### config.mk
export PLATFORM = ihp-sg13g2
export DESIGN_NAME = step_sequencer
export DESIGN_NICKNAME = d
export VERILOG_FILES = /design/src/rtl/step_sequencer.sv
export SDC_FILE = /design/constraint.sdc
export NUM_CORES = 1
export LEC_CHECK = 0
export ABC_AREA = 1
export BUFFER_PORTS_ARGS = -buffer_cell sg13g2_buf_2
export CORE_AREA = 30 30 195 231
export CTS_BUF_LIST = sg13g2_buf_4 sg13g2_buf_8
export CTS_CLUSTER_SIZE = 5
export DETAILED_ROUTE_END_ITERATION = 7
export DIE_AREA = 0 0 225 261
export PLACE_DENSITY = 0.71
export SKIP_CTS_REPAIR_TIMING = 1
export SLEW_MARGIN = 5
export SYNTH_ARGS = -nofsm -noshare
export SYNTH_HDL_FRONTEND = slang
export SYNTH_SLANG_ARGS = --single-unit
export TNS_END_PERCENT = 1
### constraint.sdc
create_clock -name OSC -period 3.27 [get_ports OSC]
set_input_delay 0.4905 -clock OSC [delete_from_list [all_inputs] [get_ports OSC]]
set_output_delay 0.4905 -clock OSC [all_outputs]
set_load 0.005 [all_outputs]
### src/rtl/step_sequencer.sv
// -----------------------------------------------------------------------------
// step_sequencer
//
// Pattern step sequencer clocked by OSC. A tempo square wave (tick_in) is
// synchronized and edge-detected; each rising edge advances through a
// programmable pattern RAM and produces a note number, a timed gate and a
// one-cycle trigger for the downstream voice/envelope stages.
//
// Optional feature macro: STEP_SEQUENCER_SWING_EN
//   Adds the swing_delay input and a DELAY state that postpones odd steps by
//   swing_delay OSC cycles. Undefined by default.
//
// Ports:
//   OSC          system clock
//   RESET        asynchronous active-low reset
//   tick_in      tempo square wave (asynchronous), rising edge = one step
//   run          level; low forces the sequencer idle
//   length       last step index of the pattern (pattern length = length+1)
//   gate_len     gate high time in OSC cycles
//   swing_delay  odd-step delay in OSC cycles (swing build only)
//   wr_en        pattern RAM write strobe
//   wr_addr      pattern RAM write address
//   wr_note      note number to write
//   wr_active    0 marks the written step as a rest
//   step         index of the current step
//   note         note latched at step start
//   gate         note gate
//   trigger      one-cycle pulse at the start of each active step
//   wrap         one-cycle pulse when the step index returns to 0
// -----------------------------------------------------------------------------
module step_sequencer #(
  parameter int STEPS     = 16,
  parameter int NOTE_BITS = 7,
  parameter int GATE_BITS = 24,
  localparam int SB       = $clog2(STEPS)
) (
  input  logic                 OSC,
  input  logic                 RESET,
  input  logic                 tick_in,
  input  logic                 run,
  input  logic [SB-1:0]        length,
  input  logic [GATE_BITS-1:0] gate_len,
`ifdef STEP_SEQUENCER_SWING_EN
  input  logic [GATE_BITS-1:0] swing_delay,
`endif
  input  logic                 wr_en,
  input  logic [SB-1:0]        wr_addr,
  input  logic [NOTE_BITS-1:0] wr_note,
  input  logic                 wr_active,
  output logic [SB-1:0]        step,
  output logic [NOTE_BITS-1:0] note,
  output logic                 gate,
  output logic                 trigger,
  output logic                 wrap
);

  localparam logic [2:0] S_IDLE  = 3'd0;
  localparam logic [2:0] S_WAIT  = 3'd1;
  localparam logic [2:0] S_GATE  = 3'd2;
  localparam logic [2:0] S_GAP   = 3'd3;
`ifdef STEP_SEQUENCER_SWING_EN
  localparam logic [2:0] S_DELAY = 3'd4;
`endif

  // ---------------------------------------------------------------------------
  // Tick conditioning: 2-flop synchronizer, then a registered rising-edge
  // detector. The registered detector output puts the FSM action at the third
  // edge after tick_in is first sampled high.
  // ---------------------------------------------------------------------------
  logic meta_q, sync_q, prev_q, tick_p_q;
  logic run_q;

  always_ff @(posedge OSC or negedge RESET) begin
    if (!RESET) begin
      meta_q   <= 1'b0;
      sync_q   <= 1'b0;
      prev_q   <= 1'b0;
      tick_p_q <= 1'b0;
      run_q    <= 1'b0;
    end else begin
      // NOTE: sequential state always uses non-blocking assignments so every
      // flop samples the pre-edge value of its neighbours.
      meta_q   <= tick_in;
      sync_q   <= meta_q;
      prev_q   <= sync_q;
      tick_p_q <= sync_q & ~prev_q;
      run_q    <= run;
    end
  end

  // ---------------------------------------------------------------------------
  // Pattern RAM: {active, note} per step.
  // ---------------------------------------------------------------------------
  logic [NOTE_BITS:0] ram_q [STEPS];

  // NOTE: the pattern RAM deliberately has no reset so it maps onto plain
  // memory and a pattern survives a reset.
  always_ff @(posedge OSC) begin
    if (wr_en) ram_q[wr_addr] <= {wr_active, wr_note};
  end

  // ---------------------------------------------------------------------------
  // Sequencer state
  // ---------------------------------------------------------------------------
  logic [2:0]           state_q,     state_d;
  logic [GATE_BITS-1:0] cnt_q,       cnt_d;
  logic [SB-1:0]        step_q,      step_d;
  logic [NOTE_BITS-1:0] note_q,      note_d;
  logic                 gate_q,      gate_d;
  logic                 trigger_q,   trigger_d;
  logic                 wrap_q,      wrap_d;
  logic                 started_q,   started_d;   // step 0 already played
  logic [SB-1:0]        pend_step_q, pend_step_d; // step held across GAP/DELAY
  logic                 pend_wrap_q, pend_wrap_d;

  logic                 tick_v;     // tick qualified by the raw run level
  logic                 deferred;   // tick held over from an aborted DELAY
  logic [SB-1:0]        nxt_idx;
  logic                 nxt_wrap;
  logic [SB-1:0]        sel_idx;
  logic                 sel_wrap;
  logic                 start;
  logic                 play;
  logic [NOTE_BITS:0]   rd_entry;

`ifdef STEP_SEQUENCER_SWING_EN
  logic hold_q, hold_d;
  assign deferred = hold_q;
`else
  assign deferred = 1'b0;
`endif

  // A tick coinciding with run falling is dropped: run wins.
  assign tick_v = tick_p_q & run;

  // Index for the next tick. The first tick after leaving IDLE plays step 0
  // without advancing; any step at or past length wraps.
  always_comb begin
    nxt_idx  = '0;
    nxt_wrap = 1'b0;
    if (started_q) begin
      if (step_q >= length) nxt_wrap = 1'b1;
      else                  nxt_idx  = SB'(step_q + 1'b1);
    end
  end

  always_comb begin
    // NOTE: every variable gets a default before the case so no path leaves
    // it unassigned, which would otherwise infer a latch.
    state_d     = state_q;
    cnt_d       = cnt_q;
    step_d      = step_q;
    note_d      = note_q;
    gate_d      = gate_q;
    trigger_d   = 1'b0;
    wrap_d      = 1'b0;
    started_d   = started_q;
    pend_step_d = pend_step_q;
    pend_wrap_d = pend_wrap_q;
    sel_idx     = nxt_idx;
    sel_wrap    = nxt_wrap;
    start       = 1'b0;
    play        = 1'b0;
`ifdef STEP_SEQUENCER_SWING_EN
    hold_d      = 1'b0;
`endif

    case (state_q)
      S_IDLE: begin
        step_d    = '0;
        gate_d    = 1'b0;
        started_d = 1'b0;
        if (run_q) state_d = S_WAIT;
      end
      S_WAIT: begin
        if (tick_v || deferred) start = 1'b1;
      end
      S_GATE: begin
        if (deferred) begin
          start = 1'b1;
        end else if (tick_v) begin
          // Early tick: drop the gate for one cycle, play the step next cycle.
          gate_d      = 1'b0;
          pend_step_d = nxt_idx;
          pend_wrap_d = nxt_wrap;
          state_d     = S_GAP;
        end else if (cnt_q <= GATE_BITS'(1)) begin
          gate_d  = 1'b0;
          state_d = S_WAIT;
        end else begin
          cnt_d = cnt_q - GATE_BITS'(1);
        end
      end
      S_GAP: begin
        // A tick landing in this single cycle is dropped; ticks arrive at
        // least two cycles apart after edge detection.
        sel_idx  = pend_step_q;
        sel_wrap = pend_wrap_q;
        start    = 1'b1;
      end
`ifdef STEP_SEQUENCER_SWING_EN
      S_DELAY: begin
        sel_idx  = pend_step_q;
        sel_wrap = pend_wrap_q;
        if (tick_v) begin
          // New tick ends the delay; it is replayed next cycle.
          play   = 1'b1;
          hold_d = 1'b1;
        end else if (cnt_q <= GATE_BITS'(1)) begin
          play = 1'b1;
        end else begin
          cnt_d = cnt_q - GATE_BITS'(1);
        end
      end
`endif
      default: state_d = S_IDLE;
    endcase

    if (start) begin
`ifdef STEP_SEQUENCER_SWING_EN
      if (sel_idx[0] && (swing_delay != '0)) begin
        state_d     = S_DELAY;
        cnt_d       = swing_delay;
        pend_step_d = sel_idx;
        pend_wrap_d = sel_wrap;
        gate_d      = 1'b0;
      end else begin
        play = 1'b1;
      end
`else
      play = 1'b1;
`endif
    end

    rd_entry = ram_q[sel_idx];

    if (play) begin
      step_d    = sel_idx;
      wrap_d    = sel_wrap;
      note_d    = rd_entry[NOTE_BITS-1:0];
      started_d = 1'b1;
      if (rd_entry[NOTE_BITS] && (gate_len != '0)) begin
        trigger_d = 1'b1;
        gate_d    = 1'b1;
        cnt_d     = gate_len;
        state_d   = S_GATE;
      end else begin
        gate_d  = 1'b0;
        state_d = S_WAIT;
      end
    end

    // run low overrides everything, one edge after it is registered.
    if (!run_q) begin
      state_d   = S_IDLE;
      step_d    = '0;
      gate_d    = 1'b0;
      trigger_d = 1'b0;
      wrap_d    = 1'b0;
      started_d = 1'b0;
`ifdef STEP_SEQUENCER_SWING_EN
      hold_d    = 1'b0;
`endif
    end
  end

  always_ff @(posedge OSC or negedge RESET) begin
    if (!RESET) begin
      state_q     <= S_IDLE;
      cnt_q       <= '0;
      step_q      <= '0;
      note_q      <= '0;
      gate_q      <= 1'b0;
      trigger_q   <= 1'b0;
      wrap_q      <= 1'b0;
      started_q   <= 1'b0;
      pend_step_q <= '0;
      pend_wrap_q <= 1'b0;
`ifdef STEP_SEQUENCER_SWING_EN
      hold_q      <= 1'b0;
`endif
    end else begin
      state_q     <= state_d;
      cnt_q       <= cnt_d;
      step_q      <= step_d;
      note_q      <= note_d;
      gate_q      <= gate_d;
      trigger_q   <= trigger_d;
      wrap_q      <= wrap_d;
      started_q   <= started_d;
      pend_step_q <= pend_step_d;
      pend_wrap_q <= pend_wrap_d;
`ifdef STEP_SEQUENCER_SWING_EN
      hold_q      <= hold_d;
`endif
    end
  end

  assign step    = step_q;
  assign note    = note_q;
  assign gate    = gate_q;
  assign trigger = trigger_q;
  assign wrap    = wrap_q;

endmodule
==> flow_summary_export.csv, run 1 <==
group,metric,value,unit
sta,min_period,2.47,ns
pwr,p_sw,1.25,mW
yosys,synthMuxAreaShare,0.552,%
yosys,synthTopCellsByArea,"dfrbpq_1 53%, o21ai_1 10%, nand2_1 8.3%",
routing,vias,7653,
routing,avgViaCountPerCell,5.74,
placed_design,hpwl,24600,um
run,cap_violations,0,
setup_path,cp_max_fo,8,
sta,rsz0062_at_grt,"no",
routing,wl_per_cell,23.8,um
pwr,combPwrFrac,11.8,%
yosys,yosysSeqAreaShare,53.3,%
final_layout,drive_gt1_share,11.6,%
yosys,ys_seq_elements,179,
yosys,synth_compound_area_share,17.0,%
global_routing,grt_antenna_before_repair,0,
routing,drt_iter0_markers,431,
floorplanning,dieArea,58700,um2
global_routing,grt_pass1_vias,7738,
sta,tns,0,ns
sta,drv_fanout,1,
outcome,status,"finished with violations",
floorplanning,die_h,261,um
yosys,syn_inst,1054,
clock_network,clk_latency,0.31,ns
clock_network,numClockSinks,179,
setup_path,startpoint_type,"flip-flop",
clock_network,cts_buffer_depth,3,
worst_hold_path,hold_class,"flip-flop to flip-flop",
pwr,total_power,6.36,mW
floorplanning,start_util,49.9,%
clock_network,clk_pin_slew,0.03,ns
yosys,avgSynthCellArea,15.6,um2
yosys,synth-simple-area-share,19.6,%
sta,fmax,405,MHz
yosys,yosysWarningCount,1,
yosys,synth_comb_area_leader,"simple AND/OR/NAND/NOR gates",
final_layout,stdcell_area,19100,um2
routing,drtAntennaViolNets,0,
floorplanning,core-area,33000,um2
final_layout,synthToLayoutAreaGrowth,16.2,%
pwr,power_leakage,960,nW
sta,setup_viol,0,
sta,timing.slew.headroom,87.4,%
routing,first_pass_iters,5,
clock_network,numCtsBuffers,49,
clock_network,cts-root-buf,"buf_8",
setup_path,cp.arrival,2.65,ns
placed_design,place_area,17900,um2
clock_network,cts_htree_levels,5,
pwr,p_seq_share,60.5,%
setup_path,path_common_cell,"nand3_1",
floorplanning,pin_count,59,
yosys,syn_area,16400,um2
sta,hold_viol,0,
placed_design,portBuffers,58,
sta,finalMaxSlewViolations,0,
pwr,power.share.clock,27.7,%
clock_network,cts_tree,"built",
placed_design,dp_slack,0.571,ns
setup_path,crit_chain,"xor2_1 > nor2_1 > nand2_2 > nand4_1 > a21oi_1 > nand2b_1 > nand3_1 > nand3_1 > nand3_1 > nand2_2 > nand3_1 > buf_1 > buf_1 > buf_1 > nand3_1 > nand2_1",
floorplanning,fp-row-count,53,
pwr,power_switching_share,19.7,%
pwr,p_int,5.10,mW
setup_path,critPathSlowestCell,"a21oi_1",
sta,finalCritPeriodShare,75.4,%
placed_design,place.gp.congestion,0.520,
floorplanning,fp.dieW,225,um
sta,clock_skew,0.0122,ns
setup_path,path_class,"flip-flop to flip-flop",
global_routing,grt_start_max_net_pins,17,
yosys,synth_cell_types,35,
global_routing,groute.usage.overall,7.24,%
global_routing,grt_first_pass_wirelength,50400,um
pwr,p_per_area,333,nW/um2
sta,fin_ws,0.804,ns
final_layout,diodes,0,
yosys,yosysTopAreaCell,"dfrbpq_1",
yosys,netlist.area_leader.share,53.3,%
setup_path,worst_setup_path_end_kind,"flip-flop",
outcome,failed_checks,"max-fanout violations",
final_layout,fillerInstances,1830,
yosys,synth_xor_area_share,1.68,%
final_layout,nets,1367,
setup_path,max_stage_delay,0.34,ns
routing,routed_wl,31800,um
setup_path,critical_path_required,3.46,ns
sta,tightestPinTransition,0.317,ns
routing,drc,0,
global_routing,overflow,0,
pwr,peakVddDrop,0.00720,V
floorplanning,taps,0,
placed cells by master (no fill, tap or decap):
cell      netlist  routed
nand2_2        14      14
nand2b_2        2       2
or2_1           1       1
and2_1          5       5
nor3_1          8       8
buf_2           5      58
nand4_1         3       3
and3_1          1       1
nand2b_1       25      25
tiehi           1     128
nor4_1          9       9
inv_16          1       1
a21o_1          1       1
buf_8           4      49
nor2_2         14      14
a21oi_1        85      85
a21oi_2        11      11
xor2_1          4       4
nor2b_1         6       6
inv_2           5       5
or4_1           1       1
xnor2_1        15      15
nor2_1         44      44
buf_1          48      96
inv_1          91     104
nand3b_1        1       1
nand2_1       188     188
nor3_2          1       1
dfrbpq_1      179     179
mux2_1          5       5
nand3_1        67      67
o21ai_1       187     187
a22oi_1        15      15
layer usage:
layer / share of wire [%] / GRT usage [%] / vias to the layer above / wire length [um]
Metal1: - / - / 4051 / -
Metal2: 54 / 18.5 / 3481 / 17300
Metal3: 43 / 11.2 / 121 / 13700
Metal4: 2.6 / 0.0879 / 0 / 826
Metal5: 0 / 0 / - / 0
state kept, by name (all words and copies together) (netlist names):
signal       count
prev_q           1
gate             1
run_q            1
pend_step_q      4
ram_q          128
trigger          1
state_q          2
note             7
tick_p_q         1
cnt_q           24
started_q        1
sync_q           1
wrap             1
pend_wrap_q      1
meta_q           1
step             4
power by group through the flow:
stage / clock network (mW) / logic [mW] / registers [mW]
3_5_place_dp: 0 / 0.741 / 3.87
5_1_grt: 1.87 / 0.856 / 3.89
2_1_floorplan: 0 / 0.559 / 3.80
3_3_place_gp: 0 / 0.719 / 3.86
4_1_cts: 1.77 / 0.749 / 3.85
6_report: 1.76 / 0.749 / 3.85
layout make-up:
class | count | area (um2) | area share (%)
flip-flops and latches | 179 | 8770 | 45.9
tie cells | 128 | 929 | 4.86
inverters | 97 | 566 | 2.96
clock inverters | 13 | 70.8 | 0.370
repair buffers | 154 | 1220 | 6.40
multi-input cells | 713 | 6390 | 33.5
clock buffers | 49 | 1160 | 6.05
synthesized netlist by cell type:
cell type and n:
or4_1 1, tiehi 1, nand3b_1 1, xnor2_1 15, nor2_2 14, a22oi_1 15
mux2_1 5, buf_8 4, inv_1 91, dfrbpq_1 179, nand2_2 14, a21oi_2 11
inv_2 5, nor3_2 1, buf_1 48, nor2b_1 6, nand2_1 188, buf_2 5
a21oi_1 85, o21ai_1 187, nor2_1 44, nand4_1 3, nor4_1 9, nor3_1 8
a21o_1 1, inv_16 1, and3_1 1, and2_1 5, or2_1 1, buf_4 3
nand3_1 67, nand2b_1 25, buf_16 4, nand2b_2 2, xor2_1 4
kinds of logic (layout without fill, tap and decap cells):
| kind of cell | after synthesis | in the layout |
|---|---|---|
| simple gates | 390 | 390 |
| compound gates | 299 | 299 |
| flops | 179 | 179 |
| buf+inv | 161 | 313 |
| xor+xnor | 19 | 19 |
| mux | 5 | 5 |
| other cells | 1 | 128 |
critical path, delay by kind of cell (launching register included):
family	cells	cell delay [ns]
DFF	1	0.25
buffers and inverters	3	0.70
xor gates and xnor gates	1	0.14
and+or+nand+nor	11	0.89
AOI/OAI and AO/OA	1	0.34
path summary, 6_finish.rpt:
path | end | depth (start not counted) | start | slack, ns
setup / recovery | cnt_q[12] | 16 | step[2] | 0.80
hold / removal | sync_q | 0 | meta_q | 0.19
setup reg to reg | cnt_q[12] | 16 | step[2] | 0.80
hold reg to reg | sync_q | 0 | meta_q | 0.19
max in group asynchronous | state_q[0] | 4 | RESET | 2.09
min in group asynchronous | cnt_q[4] | 2 | RESET | 0.58
through the flow:
step | hold slack (ns) | util, % | cells
after floorplan | 0.184 | - | 1181
after global placement | 0.191 | 54.2 | 1271
after detailed placement | 0.185 | 54.2 | 1271
after CTS | 0.197 | 57.9 | 1333
after global routing | 0.208 | 57.9 | 1333
final | 0.193 | 57.9 | 1333
Note: power is estimated with default switching activity, not from simulation.
==> run 2: changes to the inputs <==
--- a/config.mk
+++ b/config.mk
@@ -12,7 +12,7 @@
 export CTS_CLUSTER_SIZE = 5
 export DETAILED_ROUTE_END_ITERATION = 7
 export DIE_AREA = 0 0 225 261
-export PLACE_DENSITY = 0.71
+export PLACE_DENSITY = 0.73
 export SKIP_CTS_REPAIR_TIMING = 1
 export SLEW_MARGIN = 5
 export SYNTH_ARGS = -nofsm -noshare
==> constraint.sdc (replaced) <==
create_clock -name OSC -period 2.1 [get_ports OSC]
set_input_delay 0.315 -clock OSC [delete_from_list [all_inputs] [get_ports OSC]]
set_output_delay 0.315 -clock OSC [all_outputs]
set_load 0.005 [all_outputs]
==> flow_summary_export.csv, run 2 (synthesis gave the netlist of run 1 again) <==
group,metric,value,unit
final_layout,nets,1380,
sta,rsz0062_at_grt,"no",
floorplanning,taps,0,
clock_network,cts_buffer_depth,3,
sta,timing.slew.headroom,81.1,%
setup_path,worst_setup_path_end_kind,"flip-flop",
routing,drtAntennaViolNets,0,
pwr,power_leakage,954,nW
floorplanning,pin_count,59,
routing,wl_per_cell,24.5,um
pwr,power.share.clock,27.5,%
final_layout,synthToLayoutAreaGrowth,17.5,%
pwr,peakVddDrop,0.0177,V
pwr,p_int,7.95,mW
sta,tns,0,ns
setup_path,cp.arrival,2.10,ns
floorplanning,fp-row-count,53,
pwr,total_power,9.91,mW
pwr,p_per_area,513,nW/um2
floorplanning,dieArea,58700,um2
routing,vias,7847,
pwr,p_seq_share,60.6,%
floorplanning,start_util,49.9,%
global_routing,grt_pass1_vias,7830,
routing,routed_wl,33000,um
final_layout,largest_register_ffs,128,
final_layout,regMostFlops,"ram_q",
run,cap_violations,0,
global_routing,groute.usage.overall,7.40,%
outcome,status,"finished with violations",
floorplanning,die_h,261,um
setup_path,critical_path_required,2.27,ns
placed_design,hpwl,25500,um
setup_path,path_class,"flip-flop to flip-flop",
global_routing,grt_antenna_before_repair,0,
sta,setup_viol,0,
routing,drt_iter0_markers,457,
pwr,power_switching_share,19.7,%
final_layout,drive_gt1_share,13.7,%
final_layout,fillerInstances,1800,
final_layout,layout_common_cells,"187 x nand2_1, 187 x o21ai_1, 179 x dfrbpq_1, 128 x tiehi, 103 x inv_1",
pwr,p_sw,1.96,mW
outcome,failed_checks,"max-fanout violations",
placed_design,place.gp.congestion,0.535,
global_routing,overflow,0,
pwr,combPwrFrac,11.9,%
routing,first_pass_iters,4,
clock_network,numCtsBuffers,49,
worst_hold_path,hold_class,"input port to flip-flop",
sta,min_period,1.93,ns
floorplanning,core-area,33000,um2
global_routing,grt_first_pass_wirelength,51200,um
final_layout,diodes,0,
sta,hold_ws,0.102,ns
clock_network,cts_htree_levels,5,
setup_path,startpoint_type,"flip-flop",
sta,tightestPinTransition,0.473,ns
sta,drv_fanout,1,
routing,avgViaCountPerCell,5.83,
floorplanning,fp.dieW,225,um
clock_network,cts-root-buf,"buf_8",
clock_network,clk_latency,0.32,ns
sta,finalMaxSlewViolations,0,
placed_design,portBuffers,58,
sta,fmax,518,MHz
clock_network,numClockSinks,179,
clock_network,clk_pin_slew,0.03,ns
clock_network,cts_tree,"built",
global_routing,grt_start_max_net_pins,17,
sta,clock_skew,0.0226,ns
sta,hold_viol,0,
routing,drc,0,
setup_path,cp_max_fo,8,
sta,finalCritPeriodShare,92.0,%
==> run 2: changes by cell type in the layout (fill, tap and decap cells not counted), moves of 3 or more <==
| cell | change |
|---|---|
| buf_4 | +4 |
| buf_8 | +3 |
| buf_2 | +19 |
| buf_1 | -13 |
==> run 2: cell type report <==
class / count / area (um2) / share of cell area, %
inverter: 97 / 568 / 2.94
clock buffer: 49 / 1160 / 5.98
clock inverter: 13 / 70.8 / 0.366
tie: 128 / 929 / 4.81
multi-input combinational: 713 / 6400 / 33.1
timing repair buffer: 167 / 1430 / 7.40
sequential: 179 / 8770 / 45.4
==> run 2: path summary, 6_finish.rpt <==
kind	slack (ns)	cells after the start	start	endpoint
worst max-delay path	0.17	15	step[1]	note[5]
worst min-delay path	0.10	1	tick_in	meta_q
worst max register to register	0.17	15	step[1]	note[5]
worst min register to register	0.20	0	meta_q	sync_q
max in group asynchronous	1.29	3	RESET	pend_step_q[1]
min in group asynchronous	0.22	1	RESET	cnt_q[4]
==> run 2: metrics by stage <==
| step | util, % | instances | cell area, um2 | setup WS [ns] |
|---|---|---|---|---|
| after global placement | 54.7 | 1282 | 18000 | 0.0528 |
| after detailed placement | 54.7 | 1282 | 18000 | 0.0269 |
| after floorplan | - | 1181 | 17400 | 0.380 |
| final | 58.6 | 1346 | 19300 | 0.168 |
| after global routing | 58.6 | 1346 | 19300 | 0.00495 |
| after CTS | 58.4 | 1344 | 19300 | 0.114 |
==> run 2: layer usage <==
layer   GRT usage (%)  vias to the layer above  routed length (um)
Metal3           11.6                      187               14400
Metal5              0                        -                   0
Metal2           18.3                     3576               17400
Metal1              -                     4082                   -
Metal4          0.344                        2                1170
==> run 2: worst max-delay path, stage by stage, from the launching register on <==
cell	delay (ns)
dfrbpq_1	0.24
nand2_1	0.11
xnor2_1	0.09
nand4_1	0.18
buf_1	0.12
a21oi_1	0.07
buf_2	0.12
buf_2	0.14
buf_2	0.15
buf_1	0.12
nand2b_1	0.06
nand3_1	0.04
nand3_1	0.12
nand3_1	0.07
and2_1	0.09
a22oi_1	0.06
==> run 2: power groups by stage <==
stage          clock (mW)  sequential, mW  combinational, mW
2_1_floorplan           0            5.92              0.870
3_3_place_gp            0            6.03               1.11
3_5_place_dp            0            6.04               1.16
4_1_cts              2.74            6.01               1.17
5_1_grt              2.90            6.07               1.32
6_report             2.72            6.01               1.17
==> run 3: changes to the inputs <==
--- a/config.mk
+++ b/config.mk
@@ -7,11 +7,11 @@
 export LEC_CHECK = 0
 export ABC_AREA = 1
 export BUFFER_PORTS_ARGS = -buffer_cell sg13g2_buf_2
-export CORE_AREA = 30 30 195 231
+export CORE_AREA = 24 24 189 225
 export CTS_BUF_LIST = sg13g2_buf_4 sg13g2_buf_8
 export CTS_CLUSTER_SIZE = 5
 export DETAILED_ROUTE_END_ITERATION = 7
-export DIE_AREA = 0 0 225 261
+export DIE_AREA = 0 0 213 249
 export PLACE_DENSITY = 0.73
 export SKIP_CTS_REPAIR_TIMING = 1
 export SLEW_MARGIN = 5
==> flow_summary_export.csv, run 3 (synthesis gave the netlist of run 1 again) <==
group,metric,value,unit
global_routing,grt_first_pass_wirelength,51000,um
routing,drc,0,
global_routing,grt_antenna_before_repair,0,
outcome,failed_checks,"max-fanout violations",
sta,tightestPinTransition,0.470,ns
worst_hold_path,min_path_cells,1,
final_layout,fillerInstances,1732,
routing,drt_iter0_markers,493,
sta,setup_viol,0,
clock_network,cts_buffer_depth,3,
outcome,status,"finished with violations",
floorplanning,fp-row-count,52,
clock_network,clk_pin_slew,0.03,ns
sta,min_period,1.95,ns
global_routing,grt_pass1_vias,7802,
clock_network,cts_tree,"built",
run,cap_violations,0,
global_routing,gr-usage-metal2,21.1,%
sta,finalMaxSlewViolations,0,
floorplanning,taps,0,
placed_design,place_area,18100,um2
final_layout,regMostFlops,"ram_q",
final_layout,synthToLayoutAreaGrowth,18.0,%
setup_path,critPathSlowestCell,"dfrbpq_1",
routing,wl_per_cell,24.4,um
sta,drv_fanout,1,
final_layout,diodes,0,
global_routing,globalRoutemetal3Util,12.9,%
clock_network,cts-root-buf,"buf_8",
worst_hold_path,hold_class,"input port to flip-flop",
pwr,power_leakage,916,nW
setup_path,max_stage_delay,0.21,ns
final_layout,layout.area.seq,8770,um2
worst_hold_path,hold_start,"tick_in",
worst_hold_path,hold_end,"meta_q",
floorplanning,core-area,32400,um2
sta,hold_viol,0,
placed_design,portBuffers,58,
final_layout,nets,1385,
setup_path,critical_path_required,2.30,ns
final_layout,layout_common_cells,"187 x o21ai_1, 186 x nand2_1, 179 x dfrbpq_1, 128 x tiehi, 104 x inv_1",
setup_path,cp.arrival,2.14,ns
setup_path,worstReg2RegEnd,"note[0]",
sta,clock_skew,0.00680,ns
sta,timing.slew.headroom,81.3,%
sta,finalCritPeriodShare,92.8,%
final_layout,stdcell_area,19400,um2
clock_network,numClockSinks,179,
floorplanning,fp.dieW,213,um
routing,drtAntennaViolNets,0,
floorplanning,die_h,249,um
setup_path,crit_chain,"inv_1 > nand2_2 > nand2_2 > nand2_2 > nand2_2 > nand2_1 > nor2_2 > nand2_1 > nand2_1 > nand2b_2 > buf_8 > buf_8 > buf_8 > buf_8 > a21oi_1 > o21ai_1 > nand3_1 > nand3_1 > o21ai_1 > mux2_1",
routing,wl_metal3,14200,um
setup_path,critPathTopFamily,"simple AND/OR/NAND/NOR gates",
routing,avgViaCountPerCell,5.83,
setup_path,reg2reg_from,"step[1]",
global_routing,grt_util_metal4,0,%
placed_design,place.gp.congestion,0.539,
global_routing,grt_start_max_net_pins,17,
clock_network,numCtsBuffers,49,
setup_path,regToRegSetupSlack,0.15,ns
floorplanning,pin_count,59,
final_layout,layout_commonest_cell,"o21ai_1",
floorplanning,dieArea,53000,um2
global_routing,overflow,0,
floorplanning,start_util,50.8,%
routing,wl_metal2,17700,um
placed_design,dp_slack,-0.0836,ns
clock_network,clk_latency,0.31,ns
setup_path,path_class,"flip-flop to flip-flop",
global_routing,groute.usage.overall,8.29,%
setup_path,worst_setup_path_end_kind,"flip-flop",
setup_path,cp_max_fo,8,
pwr,p_per_area,513,nW/um2
setup_path,r2r_cells,20,
final_layout,multi_input_area,6410,um2
final_layout,largest_register_ffs,128,
sta,fmax,513,MHz
pwr,peakVddDrop,0.0349,V
setup_path,startpoint_type,"flip-flop",
sta,fin_ws,0.151,ns
global_routing,grt-busiest-layer,"Metal2",
final_layout,drive_gt1_share,13.5,%
clock_network,cts_htree_levels,5,
setup_path,cp.buffers_inverters,5,
routing,vias,7871,
routing,wl_metal4,1050,um
routing,first_pass_iters,5,
placed_design,hpwl,25400,um
routing,routed_wl,32900,um
run 3: changes by cell type in the layout (fill, tap and decap cells not counted):
| cell | delta |
|---|---|
| a21oi_1 | -1 |
| a21oi_2 | +1 |
| buf_1 | +7 |
| buf_2 | -5 |
| buf_8 | +3 |
| inv_1 | +1 |
| inv_2 | -1 |
| nand2_1 | -1 |
| nand2_2 | +1 |
run 3: power by group:
group | switching [mW] | internal, mW
Sequential | 0.329 | 5.68
Combinational | 0.640 | 0.554
Clock | 1.02 | 1.73
Total | 1.99 | 7.96
run 3: final cells by class:
| type | count | share of cell area, % |
|---|---|---|
| Clock inverter | 13 | 0.365 |
| Inverter | 97 | 2.92 |
| Timing Repair Buffer | 172 | 7.76 |
| Clock buffer | 49 | 5.96 |
| Sequential cell | 179 | 45.2 |
| Tie cell | 128 | 4.79 |
| Multi-Input combinational cell | 713 | 33.0 |
run 3: worst max path at each step:
stage,end,slack [ns],start,depth (start not counted)
2_1_floorplan,cnt_q[11],0.38,length[0],20
3_3_place_gp,note[0],0.002,length[3],15
3_5_place_dp,note[4],-0.08,length[3],15
4_1_cts,note[4],0.005,step[2],14
5_1_grt,note[4],-0.03,step[1],17
6_report,note[0],0.15,step[1],20
run 3: routing by layer:
metal   share of wire, %  vias up
Metal2                54     3620
Metal5                 0        -
Metal3                43      158
Metal1                 -     4093
Metal4               3.2        0
run 3: stage by stage:
stage	utilization (%)	hold WS, ns	std cells	power, mW	TNS [ns]
floorplan	-	0.184	1181	6.79	0
global placement	56.0	0.197	1288	7.17	0
CTS	59.8	0.0719	1350	9.95	0
global route	60.0	0.0538	1351	10.3	-0.308
detailed placement	56.0	0.191	1288	7.22	-0.497
finish	60.0	0.0911	1351	9.95	0
